Note: the PDK is modified. The flow below ran on IHP SG13G2 with a modified .lib file, in which the cells' delays, pin capacitances and power were randomly rescaled. The results are therefore not those of the original IHP SG13G2. The other PDK files (.lef, .gds, wire RC) are unchanged.

--- src/rtl/imm_gen_pkg.sv ---
// Shared opcode constants and immediate-format codes for the immediate generator.
package imm_gen_pkg;

  localparam logic [6:0] OPC_LOAD   = 7'b0000011;
  localparam logic [6:0] OPC_OPIMM  = 7'b0010011;
  localparam logic [6:0] OPC_JALR   = 7'b1100111;
  localparam logic [6:0] OPC_STORE  = 7'b0100011;
  localparam logic [6:0] OPC_BRANCH = 7'b1100011;
  localparam logic [6:0] OPC_LUI    = 7'b0110111;
  localparam logic [6:0] OPC_AUIPC  = 7'b0010111;
  localparam logic [6:0] OPC_JAL    = 7'b1101111;
  localparam logic [6:0] OPC_SYSTEM = 7'b1110011;

  localparam int FMT_W = 3;

  typedef enum logic [FMT_W-1:0] {
    FMT_NONE = 3'd0,
    FMT_I    = 3'd1,
    FMT_S    = 3'd2,
    FMT_B    = 3'd3,
    FMT_U    = 3'd4,
    FMT_J    = 3'd5,
    FMT_Z    = 3'd6
  } fmt_e;

endpackage

--- src/rtl/imm_decode_lane.sv ---
// Combinational single-lane immediate decoder: extracts and extends the immediate
// of one RV32I/RV64I instruction and reports its format.
module imm_decode_lane
  import imm_gen_pkg::*;
#(
  parameter int XLEN = 32
) (
  input  logic [31:0]     inst,
  output logic [XLEN-1:0] imm,
  output fmt_e            fmt,
  output logic            illegal
);

  // Raw immediates as signed fields; the XLEN casts below replicate inst[31].
  logic signed [11:0] w_imm_i;
  logic signed [11:0] w_imm_s;
  logic signed [12:0] w_imm_b;
  logic signed [31:0] w_imm_u;
  logic signed [20:0] w_imm_j;

  assign w_imm_i = inst[31:20];
  assign w_imm_s = {inst[31:25], inst[11:7]};
  assign w_imm_b = {inst[31], inst[7], inst[30:25], inst[11:8], 1'b0};
  assign w_imm_u = {inst[31:12], 12'b0};
  assign w_imm_j = {inst[31], inst[19:12], inst[20], inst[30:21], 1'b0};

  always_comb begin
    // NOTE: every output gets a default first so no path through the case infers a latch.
    imm     = '0;
    fmt     = FMT_NONE;
    illegal = 1'b0;
    if (inst[1:0] != 2'b11) begin
      illegal = 1'b1;
    end else begin
      unique case (inst[6:0])
        OPC_LOAD, OPC_OPIMM, OPC_JALR: begin
          fmt = FMT_I;
          imm = XLEN'(w_imm_i);
        end
        OPC_STORE: begin
          fmt = FMT_S;
          imm = XLEN'(w_imm_s);
        end
        OPC_BRANCH: begin
          fmt = FMT_B;
          imm = XLEN'(w_imm_b);
        end
        OPC_LUI, OPC_AUIPC: begin
          fmt = FMT_U;
          imm = XLEN'(w_imm_u);
        end
        OPC_JAL: begin
          fmt = FMT_J;
          imm = XLEN'(w_imm_j);
        end
        OPC_SYSTEM: begin
          // funct3[2] selects the CSR immediate forms, whose zimm is zero-extended.
          if (inst[14]) begin
            fmt = FMT_Z;
            imm = XLEN'(inst[19:15]);
          end else begin
            fmt = FMT_I;
            imm = XLEN'(w_imm_i);
          end
        end
        default: illegal = 1'b1;
      endcase
    end
  end

endmodule

--- src/rtl/imm_gen_pipe.sv ---
// Multi-lane immediate generator: decodes a bundle at the input and holds results
// in a 2-entry skid FIFO with valid/ready handshake, flush and tag passthrough.
module imm_gen_pipe
  import imm_gen_pkg::*;
#(
  parameter int XLEN  = 32,
  parameter int LANES = 1,
  parameter int TAG_W = 8
) (
  input  logic                    clk,
  input  logic                    rst,
  input  logic                    flush,
  input  logic                    in_valid,
  output logic                    in_ready,
  input  logic [LANES*32-1:0]     in_inst,
  input  logic [LANES-1:0]        in_mask,
  input  logic [TAG_W-1:0]        in_tag,
  output logic                    out_valid,
  input  logic                    out_ready,
  output logic [LANES*XLEN-1:0]   out_imm,
  output logic [LANES*FMT_W-1:0]  out_fmt,
  output logic [LANES-1:0]        out_illegal,
  output logic [LANES-1:0]        out_mask,
  output logic [TAG_W-1:0]        out_tag
);

  typedef struct packed {
    logic [LANES*XLEN-1:0]  imm;
    logic [LANES*FMT_W-1:0] fmt;
    logic [LANES-1:0]       illegal;
    logic [LANES-1:0]       mask;
    logic [TAG_W-1:0]       tag;
  } entry_t;

  entry_t     w_in_entry;
  entry_t     w_head_entry;
  entry_t     r_mem [2];
  logic       r_head;
  logic       r_tail;
  logic [1:0] r_count;
  logic       w_push;
  logic       w_pop;

  for (genvar g = 0; g < LANES; g++) begin : g_lane
    logic [XLEN-1:0] w_imm;
    fmt_e            w_fmt;
    logic            w_ill;

    imm_decode_lane #(.XLEN(XLEN)) u_dec (
      .inst    (in_inst[32*g +: 32]),
      .imm     (w_imm),
      .fmt     (w_fmt),
      .illegal (w_ill)
    );

    // Masked-off lanes report nothing, not even an illegal encoding.
    assign w_in_entry.imm[XLEN*g +: XLEN]   = in_mask[g] ? w_imm : '0;
    assign w_in_entry.fmt[FMT_W*g +: FMT_W] = in_mask[g] ? w_fmt : FMT_NONE;
    assign w_in_entry.illegal[g]            = in_mask[g] & w_ill;
  end

  assign w_in_entry.mask = in_mask;
  assign w_in_entry.tag  = in_tag;

  assign in_ready  = rst && (r_count < 2'd2);
  assign out_valid = (r_count != 2'd0);
  assign w_push    = in_valid && in_ready && !flush;
  assign w_pop     = out_valid && out_ready && !flush;

  always_ff @(posedge clk) begin
    // NOTE: sequential state uses non-blocking assignments so every flop samples pre-edge values.
    if (!rst || flush) begin
      r_count <= 2'd0;
      r_head  <= 1'b0;
      r_tail  <= 1'b0;
    end else begin
      if (w_push) r_tail <= ~r_tail;
      if (w_pop)  r_head <= ~r_head;
      r_count <= r_count + 2'(w_push) - 2'(w_pop);
    end
  end

  // NOTE: storage is not reset; outputs are gated by occupancy, so stale entries never leak.
  always_ff @(posedge clk) begin
    if (w_push) r_mem[r_tail] <= w_in_entry;
  end

  assign w_head_entry = out_valid ? r_mem[r_head] : '0;
  assign out_imm      = w_head_entry.imm;
  assign out_fmt      = w_head_entry.fmt;
  assign out_illegal  = w_head_entry.illegal;
  assign out_mask     = w_head_entry.mask;
  assign out_tag      = w_head_entry.tag;

endmodule

--- config.mk ---
export PLATFORM = ihp-sg13g2
export DESIGN_NAME = imm_gen_pipe
export DESIGN_NICKNAME = d
export VERILOG_FILES = /design/src/rtl/imm_gen_pkg.sv /design/src/rtl/imm_decode_lane.sv /design/src/rtl/imm_gen_pipe.sv
export SDC_FILE = /design/constraint.sdc
export NUM_CORES = 1
export LEC_CHECK = 0
export BUFFER_PORTS_ARGS = -buffer_cell sg13g2_buf_2
export CAP_MARGIN = 5
export CORE_AREA = 30 30 175 178
export CTS_BUF_LIST = sg13g2_buf_8
export DETAILED_ROUTE_END_ITERATION = 10
export DIE_AREA = 0 0 205 208
export GPL_TIMING_DRIVEN = 0
export LIB_FILES = /design/modified/sg13g2_stdcell_typ_1p20V_25C.lib
export PLACE_DENSITY = 0.69
export SYNTH_ARGS = -nofsm -noshare
export SYNTH_HDL_FRONTEND = slang
export SYNTH_SLANG_ARGS = --single-unit
--- constraint.sdc ---
create_clock -name clk -period 2.7 [get_ports clk]
set_input_delay 0.81 -clock clk [delete_from_list [all_inputs] [get_ports clk]]
set_output_delay 0.81 -clock clk [all_outputs]
set_load 0.01 [all_outputs]
--- ihp-sg13g2_excerpts/config.mk ---
# Excerpt of ihp-sg13g2/config.mk
# The design's config.mk overrides what is set with ?=.
export DONT_USE_CELLS += \
sg13g2_lgcp_1 \
sg13g2_sighold \
sg13g2_slgcp_1 \
sg13g2_dfrbp_2
export IO_PLACER_V ?= Metal2
export IO_PLACER_H ?= Metal3
export CORE_MARGIN ?= 17.5
export PLACE_DENSITY ?= 0.65
export MIN_ROUTING_LAYER    ?= Metal2
export MAX_ROUTING_LAYER    ?= Metal5
--- ihp-sg13g2_excerpts/tech.lef ---
# Excerpt of ihp-sg13g2/lef/sg13g2_tech.lef
LAYER Metal2
  TYPE ROUTING ;
  DIRECTION VERTICAL ;
  PITCH 0.48 ;
  WIDTH 0.20 ;
END Metal2
LAYER Metal3
  TYPE ROUTING ;
  DIRECTION HORIZONTAL ;
  PITCH 0.42 ;
  WIDTH 0.20 ;
END Metal3
LAYER Metal4
  TYPE ROUTING ;
  DIRECTION VERTICAL ;
  PITCH 0.48 ;
  WIDTH 0.20 ;
END Metal4
LAYER Metal5
  TYPE ROUTING ;
  DIRECTION HORIZONTAL ;
  PITCH 0.42 ;
  WIDTH 0.20 ;
END Metal5
# Excerpt of ihp-sg13g2/lef/sg13g2_stdcell.lef
SITE CoreSite
  CLASS CORE ;
  SIZE 0.48 BY 3.78 ;
END CoreSite
--- ihp-sg13g2_excerpts/setRC.tcl ---
# Excerpt of ihp-sg13g2/setRC.tcl
# kohm/um and pF/um, for estimates until the routed wires are extracted.
set_layer_rc -layer Metal2 -resistance 2.53519E-03 -capacitance 1.69121E-04
set_layer_rc -layer Metal3 -resistance 1.54329E-03 -capacitance 1.82832E-04
set_layer_rc -layer Metal4 -resistance 6.31424E-04 -capacitance 1.66454E-04
set_layer_rc -layer Metal5 -resistance 6.84051E-04 -capacitance 8.57431E-05
set_wire_rc -signal -resistance 2.07259E-03 -capacitance 1.73072E-04
set_wire_rc -clock -resistance 2.48603E-03 -capacitance 1.44812E-04
--- ihp-sg13g2_excerpts/modified/cells.lib ---
/* modified .lib: these are not the original PDK's values */
/* An excerpt, not the whole library; the values are the modified ones that the flow read. It holds,
   for a selection of cell families, the type with the most total area after synthesis. Some cells
   of the worst setup path after synthesis are included. Delay tables are given for some arcs of
   that path, cut to the rows and columns near its slews and loads. The other tables are samples,
   cut to their first index points. Everything else is left out. */
/* /design/modified/sg13g2_stdcell_typ_1p20V_25C.lib (modified) */
library (sg13g2_stdcell_typ_1p20V_25C) {
  delay_model : table_lookup;
  capacitive_load_unit (1,pf);
  leakage_power_unit : "1pW";
  time_unit : "1ns";
  voltage_unit : "1V";
  nom_voltage : 1.2;
  power_lut_template (POWER_7x7ds1) {
    variable_1 : input_transition_time;
    variable_2 : total_output_net_capacitance;
  }
  lu_table_template (TIMING_DELAY_7x7ds1) {
    variable_1 : input_net_transition;
    variable_2 : total_output_net_capacitance;
  }
  power_lut_template (passive_POWER_7x1ds1) {
    variable_1 : input_transition_time;
  }
  cell (sg13g2_a21oi_1) {
    area : 9.072;
    cell_leakage_power : 136.228;
    pin (Y) {
      direction : "output";
      function : "!((A1*A2)+B1)";
      max_capacitance : 0.3;
      timing () {
        related_pin : "A1";
        timing_sense : negative_unate;
        timing_type : combinational;
        cell_rise (TIMING_DELAY_7x7ds1) {
          index_1 ("0.0186, 0.0966");
          index_2 ("0.001, 0.0234, 0.039");
          values ( \
            "0.0666125, 0.253758, 0.381605", \
            "0.10316, 0.29985, 0.428299" \
          );
        }
      }
    }
    pin (A1) {
      direction : "input";
      capacitance : 0.00397837;
      rise_capacitance : 0.00394141;
      fall_capacitance : 0.00401533;
    }
    pin (A2) {
      direction : "input";
      capacitance : 0.00402533;
      rise_capacitance : 0.00408648;
      fall_capacitance : 0.00396417;
    }
    pin (B1) {
      direction : "input";
      capacitance : 0.00379934;
      rise_capacitance : 0.00389242;
      fall_capacitance : 0.00370628;
    }
  }
  cell (sg13g2_and2_1) {
    area : 9.072;
    cell_leakage_power : 152.747;
    pin (X) {
      direction : "output";
      function : "(A*B)";
      max_capacitance : 0.3;
    }
    pin (A) {
      direction : "input";
      capacitance : 0.00284767;
      rise_capacitance : 0.00284969;
      fall_capacitance : 0.00284563;
    }
    pin (B) {
      direction : "input";
      capacitance : 0.00284045;
      rise_capacitance : 0.00290024;
      fall_capacitance : 0.00278067;
    }
  }
  cell (sg13g2_and4_1) {
    area : 14.5152;
    pin (X) {
      direction : "output";
      function : "(A*B*C*D)";
      max_capacitance : 0.3;
      timing () {
        related_pin : "D";
        timing_sense : positive_unate;
        timing_type : combinational;
        cell_rise (TIMING_DELAY_7x7ds1) {
          index_1 ("0.0966, 0.174, 0.3294");
          index_2 ("0.001, 0.0234");
          values ( \
            "0.253105, 0.37878", \
            "0.284102, 0.411357", \
            "0.331758, 0.463106" \
          );
        }
      }
    }
    pin (A) {
      direction : "input";
      capacitance : 0.00265414;
      rise_capacitance : 0.00263917;
      fall_capacitance : 0.00266912;
    }
    pin (B) {
      direction : "input";
      capacitance : 0.00279528;
      rise_capacitance : 0.00283389;
      fall_capacitance : 0.00275667;
    }
    pin (C) {
      direction : "input";
      capacitance : 0.00279013;
      rise_capacitance : 0.00283917;
      fall_capacitance : 0.0027411;
    }
    pin (D) {
      direction : "input";
      capacitance : 0.00279905;
      rise_capacitance : 0.00285865;
      fall_capacitance : 0.00273943;
    }
  }
  cell (sg13g2_buf_1) {
    area : 7.2576;
    cell_leakage_power : 84.9441;
    pin (X) {
      direction : "output";
      function : "A";
      max_capacitance : 0.3;
    }
    pin (A) {
      direction : "input";
      capacitance : 0.00210495;
      rise_capacitance : 0.00213224;
      fall_capacitance : 0.00207767;
    }
  }
  cell (sg13g2_buf_4) {
    area : 14.5152;
    pin (X) {
      direction : "output";
      function : "A";
      max_capacitance : 1.2;
      timing () {
        related_pin : "A";
        timing_sense : positive_unate;
        timing_type : combinational;
        cell_fall (TIMING_DELAY_7x7ds1) {
          index_1 ("0.0186, 0.0966");
          index_2 ("0.001, 0.0936");
          values ( \
            "0.0805535, 0.163373", \
            "0.1288, 0.212921" \
          );
        }
      }
    }
    pin (A) {
      direction : "input";
      capacitance : 0.003443;
      rise_capacitance : 0.00358906;
      fall_capacitance : 0.00329695;
    }
  }
  cell (sg13g2_dfrbpq_1) {
    area : 48.9888;
    cell_leakage_power : 571.778;
    pin (Q) {
      direction : "output";
      function : "IQ";
      max_capacitance : 0.3;
      timing () {
        related_pin : "CLK";
        timing_sense : non_unate;
        timing_type : rising_edge;
        cell_rise (TIMING_DELAY_7x7ds1) {
          index_1 ("0.0186, 0.0966");
          index_2 ("0.001, 0.0234, 0.039");
          values ( \
            "0.192264, 0.272514, 0.325793", \
            "0.238476, 0.319433, 0.372855" \
          );
        }
      }
    }
    pin (CLK) {
      direction : "input";
      capacitance : 0.0034898;
      rise_capacitance : 0.00374138;
      fall_capacitance : 0.00319628;
      internal_power () {
        rise_power (passive_POWER_7x1ds1) {
          index_1 ("0.0186, 0.0966");
          values ( \
            "0.00872697, 0.0084218" \
          );
        }
      }
    }
    pin (D) {
      direction : "input";
      capacitance : 0.00178872;
      rise_capacitance : 0.00177601;
      fall_capacitance : 0.00180145;
    }
    pin (RESET_B) {
      direction : "input";
      capacitance : 0.00640919;
      rise_capacitance : 0.0064217;
      fall_capacitance : 0.00639876;
    }
    ff (IQ,IQN) {
      clear : "RESET_B'";
      clocked_on : "CLK";
      next_state : "D";
    }
  }
  cell (sg13g2_inv_1) {
    area : 5.4432;
    cell_leakage_power : 74.3438;
    pin (Y) {
      direction : "output";
      function : "!(A)";
      max_capacitance : 0.3;
      timing () {
        related_pin : "A";
        timing_sense : negative_unate;
        timing_type : combinational;
        cell_rise (TIMING_DELAY_7x7ds1) {
          index_1 ("0.0186, 0.0966, 0.174");
          index_2 ("0.001, 0.0234");
          values ( \
            "0.0193308, 0.0798031", \
            "0.0374434, 0.119736", \
            "0.0464917, 0.151368" \
          );
        }
      }
    }
    pin (A) {
      direction : "input";
      capacitance : 0.00255203;
      rise_capacitance : 0.00259809;
      fall_capacitance : 0.00250598;
    }
  }
  cell (sg13g2_mux2_1) {
    area : 18.144;
    cell_leakage_power : 317.777;
    pin (X) {
      direction : "output";
      function : "(!S*A0)+(S*A1)";
      max_capacitance : 0.3;
      timing () {
        related_pin : "A0";
        timing_sense : positive_unate;
        timing_type : combinational;
        cell_rise (TIMING_DELAY_7x7ds1) {
          index_1 ("0.0186, 0.0966, 0.174");
          index_2 ("0.001, 0.0234");
          values ( \
            "0.0847611, 0.160528", \
            "0.122863, 0.198986", \
            "0.14879, 0.225872" \
          );
        }
      }
    }
    pin (A0) {
      direction : "input";
      capacitance : 0.00369813;
      rise_capacitance : 0.0037546;
      fall_capacitance : 0.00364165;
    }
    pin (A1) {
      direction : "input";
      capacitance : 0.00383653;
      rise_capacitance : 0.00389278;
      fall_capacitance : 0.00378029;
    }
    pin (S) {
      direction : "input";
      capacitance : 0.00671691;
      rise_capacitance : 0.00677846;
      fall_capacitance : 0.00665536;
    }
  }
  cell (sg13g2_nand2_1) {
    area : 7.2576;
    cell_leakage_power : 84.4954;
    pin (Y) {
      direction : "output";
      function : "!(A*B)";
      max_capacitance : 0.3;
      internal_power () {
        related_pin : "B";
        rise_power (POWER_7x7ds1) {
          index_1 ("0.0186, 0.0966");
          index_2 ("0.001, 0.0234");
          values ( \
            "0.00276214, 0.00297105", \
            "0.00254612, 0.00277829" \
          );
        }
      }
    }
    pin (A) {
      direction : "input";
      capacitance : 0.00277049;
      rise_capacitance : 0.00281053;
      fall_capacitance : 0.00273045;
    }
    pin (B) {
      direction : "input";
      capacitance : 0.002859;
      rise_capacitance : 0.00297219;
      fall_capacitance : 0.00274579;
    }
  }
  cell (sg13g2_nand3b_1) {
    area : 12.7008;
    pin (Y) {
      direction : "output";
      function : "!(!A_N*B*C)";
      max_capacitance : 0.3;
      timing () {
        related_pin : "A_N";
        timing_sense : positive_unate;
        timing_type : combinational;
        cell_fall (TIMING_DELAY_7x7ds1) {
          index_1 ("0.0186, 0.0966, 0.174");
          index_2 ("0.001, 0.0234, 0.039");
          values ( \
            "0.0692948, 0.194792, 0.279714", \
            "0.0980152, 0.22353, 0.308695", \
            "0.11569, 0.241272, 0.326608" \
          );
        }
      }
    }
    pin (A_N) {
      direction : "input";
      capacitance : 0.00213366;
      rise_capacitance : 0.00216242;
      fall_capacitance : 0.00210489;
    }
    pin (B) {
      direction : "input";
      capacitance : 0.00285417;
      rise_capacitance : 0.00295564;
      fall_capacitance : 0.00275268;
    }
    pin (C) {
      direction : "input";
      capacitance : 0.00287025;
      rise_capacitance : 0.0029867;
      fall_capacitance : 0.00275379;
    }
  }
  cell (sg13g2_nor3_1) {
    area : 9.072;
    cell_leakage_power : 137.872;
    pin (Y) {
      direction : "output";
      function : "!(A+B+C)";
      max_capacitance : 0.3;
    }
    pin (A) {
      direction : "input";
      capacitance : 0.00334219;
      rise_capacitance : 0.00329684;
      fall_capacitance : 0.00338752;
    }
    pin (B) {
      direction : "input";
      capacitance : 0.00335471;
      rise_capacitance : 0.00334404;
      fall_capacitance : 0.00336539;
    }
    pin (C) {
      direction : "input";
      capacitance : 0.00321762;
      rise_capacitance : 0.00330356;
      fall_capacitance : 0.00313169;
    }
  }
  cell (sg13g2_nor3_2) {
    area : 16.3296;
    pin (Y) {
      direction : "output";
      function : "!(A+B+C)";
      max_capacitance : 0.6;
      timing () {
        related_pin : "C";
        timing_sense : negative_unate;
        timing_type : combinational;
        cell_rise (TIMING_DELAY_7x7ds1) {
          index_1 ("0.0186, 0.0966");
          index_2 ("0.001, 0.0468");
          values ( \
            "0.06528, 0.357472", \
            "0.0980336, 0.398803" \
          );
        }
      }
    }
    pin (A) {
      direction : "input";
      capacitance : 0.00639326;
      rise_capacitance : 0.00632024;
      fall_capacitance : 0.00646627;
    }
    pin (B) {
      direction : "input";
      capacitance : 0.0063845;
      rise_capacitance : 0.00638267;
      fall_capacitance : 0.00638632;
    }
    pin (C) {
      direction : "input";
      capacitance : 0.00618475;
      rise_capacitance : 0.0063749;
      fall_capacitance : 0.0059946;
    }
  }
  cell (sg13g2_o21ai_1) {
    area : 9.072;
    cell_leakage_power : 88.648;
    pin (Y) {
      direction : "output";
      function : "!((A1+A2)*B1)";
      max_capacitance : 0.3;
      timing () {
        related_pin : "A2";
        timing_sense : negative_unate;
        timing_type : combinational;
        cell_rise (TIMING_DELAY_7x7ds1) {
          index_1 ("0.0186, 0.0966, 0.174");
          index_2 ("0.001, 0.0234, 0.039");
          values ( \
            "0.0643322, 0.238, 0.35611", \
            "0.0966871, 0.277191, 0.395688", \
            "0.119396, 0.315475, 0.434453" \
          );
        }
      }
      internal_power () {
        related_pin : "B1";
        rise_power (POWER_7x7ds1) {
          index_1 ("0.0186, 0.0966, 0.174");
          index_2 ("0.001, 0.0234");
          values ( \
            "0.00193328, 0.00251954", \
            "0.0017582, 0.0022501", \
            "0.00192746, 0.00208497" \
          );
        }
      }
    }
    pin (A1) {
      direction : "input";
      capacitance : 0.00300068;
      rise_capacitance : 0.00308312;
      fall_capacitance : 0.00291824;
    }
    pin (A2) {
      direction : "input";
      capacitance : 0.00297313;
      rise_capacitance : 0.00313951;
      fall_capacitance : 0.00280676;
    }
    pin (B1) {
      direction : "input";
      capacitance : 0.00285657;
      rise_capacitance : 0.00293666;
      fall_capacitance : 0.00277648;
    }
  }
  cell (sg13g2_or2_1) {
    area : 9.072;
    cell_leakage_power : 114.895;
    pin (X) {
      direction : "output";
      function : "(A+B)";
      max_capacitance : 0.3;
      timing () {
        related_pin : "A";
        timing_sense : positive_unate;
        timing_type : combinational;
        cell_rise (TIMING_DELAY_7x7ds1) {
          index_1 ("0.0186, 0.0966, 0.174");
          index_2 ("0.001, 0.0234");
          values ( \
            "0.060876, 0.132128", \
            "0.101013, 0.17283", \
            "0.126897, 0.199653" \
          );
        }
      }
    }
    pin (A) {
      direction : "input";
      capacitance : 0.00254281;
      rise_capacitance : 0.00253308;
      fall_capacitance : 0.00255254;
    }
    pin (B) {
      direction : "input";
      capacitance : 0.00236603;
      rise_capacitance : 0.00241943;
      fall_capacitance : 0.00231263;
    }
  }
  cell (sg13g2_tiehi) {
    area : 7.2576;
    cell_leakage_power : 69.0987;
    pin (L_HI) {
      direction : "output";
      function : "1";
    }
  }
  cell (sg13g2_xnor2_1) {
    area : 14.5152;
    cell_leakage_power : 212.296;
    pin (Y) {
      direction : "output";
      function : "!(A^B)";
      max_capacitance : 0.3;
      timing () {
        related_pin : "A";
        timing_sense : non_unate;
        timing_type : combinational;
        cell_rise (TIMING_DELAY_7x7ds1) {
          index_1 ("0.0186, 0.0966");
          index_2 ("0.001, 0.0234, 0.039");
          values ( \
            "0.0592917, 0.203192, 0.301218", \
            "0.0893122, 0.238255, 0.336678" \
          );
        }
      }
    }
    pin (A) {
      direction : "input";
      capacitance : 0.00494718;
      rise_capacitance : 0.00497638;
      fall_capacitance : 0.00491797;
    }
    pin (B) {
      direction : "input";
      capacitance : 0.00447771;
      rise_capacitance : 0.00449646;
      fall_capacitance : 0.00445897;
    }
  }
}
The following results are with the modified .lib, not the original.
* The excerpt's cells in the synthesized netlist
** Cells by type
- dfrbpq_1 :: number 95, area 4653.9 um^2
- nand2_1 :: number 146, area 1059.6 um^2
- o21ai_1 :: number 72, area 653.2 um^2
- a21oi_1 :: number 54, area 489.9 um^2
- mux2_1 :: number 18, area 326.6 um^2
- buf_1 :: number 35, area 254.0 um^2
- nor3_1 :: number 11, area 99.8 um^2
- inv_1 :: number 17, area 92.5 um^2
- buf_4 :: number 6, area 87.1 um^2
- and2_1 :: number 6, area 54.4 um^2
- nand3b_1 :: number 3, area 38.1 um^2
- or2_1 :: number 4, area 36.3 um^2
- nor3_2 :: number 1, area 16.3 um^2
- and4_1 :: number 1, area 14.5 um^2
- xnor2_1 :: number 1, area 14.5 um^2
- tiehi :: number 1, area 7.3 um^2
- types not in the excerpt (16) :: number 141, area 1387.4 um^2
- total :: number 612, area 9285.5 um^2

* Worst setup path after synthesis, arc by arc
Ideal clock, no wire load.
** Start of the path
- Kind :: input to register
- Arrival at the input port :: 0.8100 ns
** Arc by arc
- buf_8 :: pins A->X, transitions fall->fall, input transition 0.0000 ns, fanout 6, load capacitance 0.0178 pF, arc delay 0.0775 ns
- nand3b_1 :: pins A_N->Y, transitions fall->fall, input transition 0.0279 ns, fanout 1, load capacitance 0.0033 pF, arc delay 0.0856 ns
- buf_4 :: pins A->X, transitions fall->fall, input transition 0.0504 ns, fanout 10, load capacitance 0.0327 pF, arc delay 0.1287 ns
- nor3_2 :: pins C->Y, transitions fall->rise, input transition 0.0520 ns, fanout 6, load capacitance 0.0220 pF, arc delay 0.2153 ns
- and4_1 :: pins D->X, transitions rise->rise, input transition 0.2458 ns, fanout 1, load capacitance 0.0031 pF, arc delay 0.3184 ns
- o21ai_1 :: pins A2->Y, transitions rise->fall, input transition 0.0630 ns, fanout 2, load capacitance 0.0056 pF, arc delay 0.0807 ns
- o21ai_1 :: pins A2->Y, transitions fall->rise, input transition 0.0753 ns, fanout 1, load capacitance 0.0018 pF, arc delay 0.0940 ns
** At the end point
- Data arrival time :: 1.8102 ns
- Required time :: 2.5376 ns
- Setup slack :: 0.7273 ns

The following results are with the modified .lib, not the original.
==> key figures <==
Outcome
  • Status: finished with violations
  • Violated checks: max-fanout violations

Setup path
  • CP max stage cell: buf_4
  • Delay contributed by the slowest stage of the critical path: 0.22 ns
  • Crit-path leading delay family: buffers and inverters
  • Reg2Reg Capture Point: r_mem[0][32]$_DFFE_PP_
  • Worst-case register-to-register setup slack: 0.62 ns
  • Setup Crit Path Kind: flip-flop to primary output
  • Worst Path Required: 1.89 ns
  • CP Max Fanout: 8
  • CP bufs+invs: 6
  • Chain of cells forming the critical path: buf_2 > nor2_1 > buf_4 > buf_8 > buf_1 > buf_4 > a21oi_1 > buf_2
  • Crit. End Element: primary output
  • Kind of start point of the critical path: flip-flop
  • CP arrival: 1.71 ns
  • FF-to-FF Start: r_count[1]$_SDFF_PP0_
  • Length in cells of the worst reg-to-reg path: 9

Floorplan
  • Tapcell count: 0
  • Number of standard-cell rows in the floorplan: 39
  • Chip height: 208 um
  • Number of placed I/O pins: 93
  • Die Area: 42,640 um^2
  • Starting utilization of the core area: 43.60%
  • Width of the die: 205 um
  • Core Area: 21,300 um^2

Yosys
  • Yosys reg bits: 95
  • Mean post-synth cell area: 15.17 um^2
  • Largest cells by area after synthesis: dfrbpq_1 (50%), nand2_1 (11%), o21ai_1 (7.0%), a21oi_1 (5.3%), nand2b_1 (5.0%)
  • Yosys top cell area share: 50.12%
  • Share of the synthesized area in compound gates (AO/OA/AOI/OAI): 15.27%
  • Library cell occupying the most area in the post-synthesis netlist: dfrbpq_1
  • Sequential cell area fraction in the yosys report: 50.12%
  • Dominant register cell in the synthesized netlist: dfrbpq_1
  • Post-synthesis simple-gate area fraction: 24.54%
  • Instance count of the mapped netlist: 612
  • Top post-synthesis cells by count: nand2_1 (146), dfrbpq_1 (95), o21ai_1 (72), a21oi_1 (54), nand2b_1 (51)
  • Post-synthesis cell type count: 32
  • Main combinational cell family by area after synthesis: simple AND/OR/NAND/NOR gates
  • Summed instance area of the synthesized netlist: 9286 um^2
  • XOR/XNOR Fraction of Synth Area: 0.3126%
  • Synth Warn #: 1
  • Most frequent cell after synthesis: nand2_1
  • Multiplexer area fraction after synthesis: 3.517%

Hold path
  • Worst hold path type: flip-flop to flip-flop
  • Worst min-delay path endpoint: r_mem[0][18]$_DFFE_PP_
  • Min-Delay Startpoint: r_mem[0][18]$_DFFE_PP_
  • Worst hold path cell count: 2

Timing
  • Time the final worst path needs with I/O delays and setup: 2.524 ns
  • Final worst-path cycle share: 93.48%
  • Hold violation count in the final report: 0
  • Number of setup violations in the final report: 0
  • Number of slew-limit violations in the final report: 0
  • Number of max-fanout violations in the final report: 1
  • Fmax achieved: 396.2 MHz
  • Accumulated negative setup slack: 0 ns
  • Worst relative slew slack: 84.83%
  • Transition time at the pin with the least slew margin: 0.3804 ns
  • RSZ-0062 raised after global routing: no
  • Worst Setup Slack, final: 0.1762 ns
  • Final Skew: 0.004923 ns

Placement
  • Placed Cells: 829
  • Weighted congestion reported at the end of routability-driven placement: 0.5412
  • Placement-stage worst setup slack: -0.3592 ns
  • DP Area: 11,020 um^2
  • Number of port buffers: 86
  • Half-perimeter wire length after placement: 19,080 um

Final layout
  • Layout cell share with drive strength beyond 1: 17.00%
  • Number of standard cells in the final layout excluding fillers: 847
  • Count of inserted antenna diode cells: 0
  • Layout area overhead: 23.80%
  • Number of filler cells placed in the layout: 1,283
  • Final instance area: 11,500 um^2
  • Net count, final: 894

Clock tree
  • Post-CTS Repair Setup Buffers: 0
  • Clock tree from TritonCTS: done
  • CTS HTree Levels: 4
  • Cell chosen for the clock root: buf_8
  • Max Buffers Root-to-Sink: 2
  • Num CTS Buffers: 17
  • Clk Latency, worst-skew pair: 0.31 ns
  • Clock sink count: 95
  • Hold buffers post-CTS: 0
  • Clock Pin Slew Worst Setup and Hold Paths: 0.04 ns

Route
  • Via count of the routed design: 4,885
  • Detail-routed via count per cell: 5.767
  • DR iter-0 viols: 249
  • Total length of routed Metal4 wires: 1037 um
  • Routed wire length: 23,700 um
  • DRC violation count after routing: 0
  • Number of iterations in the first detailed-routing pass: 4
  • Detailed-route wire length per cell: 27.98 um
  • Wire length on Metal3: 10,260 um
  • Antenna Nets Post-Route: 0
  • Detailed-routing wirelength on Metal2: 12,350 um

Global route
  • Global-route wire length before repair: 35,000 um
  • Overall overflow remaining after global route: 0
  • Global routing usage summed across all routing layers: 7.441%
  • Maximum number of pins on one net before global-route repair: 17
  • Vias in the first global route: 4,890
  • Initial antenna violation count: 0

Flow run
  • Max-capacitance violation count: 0

Power
  • Worst IR drop on VDD: 0.003235 V
  • Power per cell area: 241.0 nW/um^2
  • Leakage dissipation: 754.5 nW
==> sequential cells by signal, summed over array words and instances, names as in the netlist, named ones only <==
register  count
r_mem        90
r_head        1
r_count       2
r_tail        1
==> cells by family (layout without fill, tap and decap cells) <==
group | count (synthesis) | after routing
xor gates and xnor gates | 2 | 2
DFF | 95 | 95
buffers and inverters | 70 | 211
AOI/OAI and AO/OA | 149 | 149
other | 1 | 95
and+or+nand+nor | 277 | 277
muxes | 18 | 18
==> where the power goes <==
group / switching [mW] / total (mW) / internal (mW)
Combinational: 0.156 / 0.297 / 0.141
Clock: 0.390 / 0.796 / 0.405
Sequential: 0.0446 / 1.68 / 1.63
Total: 0.591 / 2.77 / 2.18
==> worst max-delay path by stage <==
| stage | to | start | slack [ns] | cells past startpoint |
|---|---|---|---|---|
| after floorplan | r_mem[0][12]$_DFFE_PP_ | in_inst[3] | 0.73 | 7 |
| after global placement | out_imm[11] | r_count[1]$_SDFF_PP0_ | 0.31 | 6 |
| after detailed placement | r_mem[1][32]$_DFFE_PP_ | rst | -0.36 | 9 |
| after CTS | out_imm[21] | r_count[1]$_SDFF_PP0_ | 0.003 | 8 |
| after global routing | out_imm[21] | flip-flop | 0.01 | 7 |
| final | out_imm[10] | r_count[1]$_SDFF_PP0_ | 0.18 | 8 |
==> per-stage QoR <==
step / utilization, % / total power, mW / hold WS, ns
2_1_floorplan: - / 1.887 / 0.3108
3_3_place_gp: 50.46 / 1.965 / 0.3209
3_5_place_dp: 51.73 / 1.987 / 0.3261
4_1_cts: 53.79 / 2.784 / 0.3412
5_1_grt: 53.97 / 2.871 / 0.3547
6_report: 53.97 / 2.771 / 0.3375
==> timing repair <==
action                     in CTS  in global routing
gates cloned                    0                  0
setup endpoints to repair      37                 53
gates resized for setup         9                 14
==> per-layer routing <==
metal | track usage, % | vias up | part of all wire (%)
Metal5 | 0 | - | 0.19
Metal4 | 0.2000 | 4 | 4.4
Metal2 | 18.97 | 2215 | 52
Metal3 | 11.51 | 163 | 43
Metal1 | - | 2503 | -
==> placed cells by master, fill, tap and decap left out, drive strengths merged, types with 2 or more instances in the layout <==
cell type and instances:
buf 193, nand2 146, dfrbpq 95, tiehi 95, o21ai 72, a21oi 56
nand2b 51, nand3 23, inv 18, mux2 18, a22oi 16, nor2 15
nor3 12, nor2b 9, and2 6, a221oi 5, or2 4, nand3b 3
nand4 3, or4 2
==> worst min-delay path, stage by stage, from the launching register on <==
cell and delay (ns):
dfrbpq_1 0.22, nand2_1 0.03, o21ai_1 0.04
==> cell type report <==
| type | count | area [um^2] | area share [%] |
|---|---|---|---|
| Sequential cell | 95 | 4654 | 40.48 |
| Clock inverter | 1 | 5.443 | 0.04735 |
| Clock buffer | 17 | 401.0 | 3.488 |
| Tie cell | 95 | 689.5 | 5.997 |
| Inverter | 17 | 92.53 | 0.8049 |
| Multi-Input combinational cell | 446 | 4062 | 35.34 |
| Timing Repair Buffer | 123 | 1105 | 9.612 |
| Buffer | 53 | 486.3 | 4.230 |
Power figures use the tool's default switching activity.
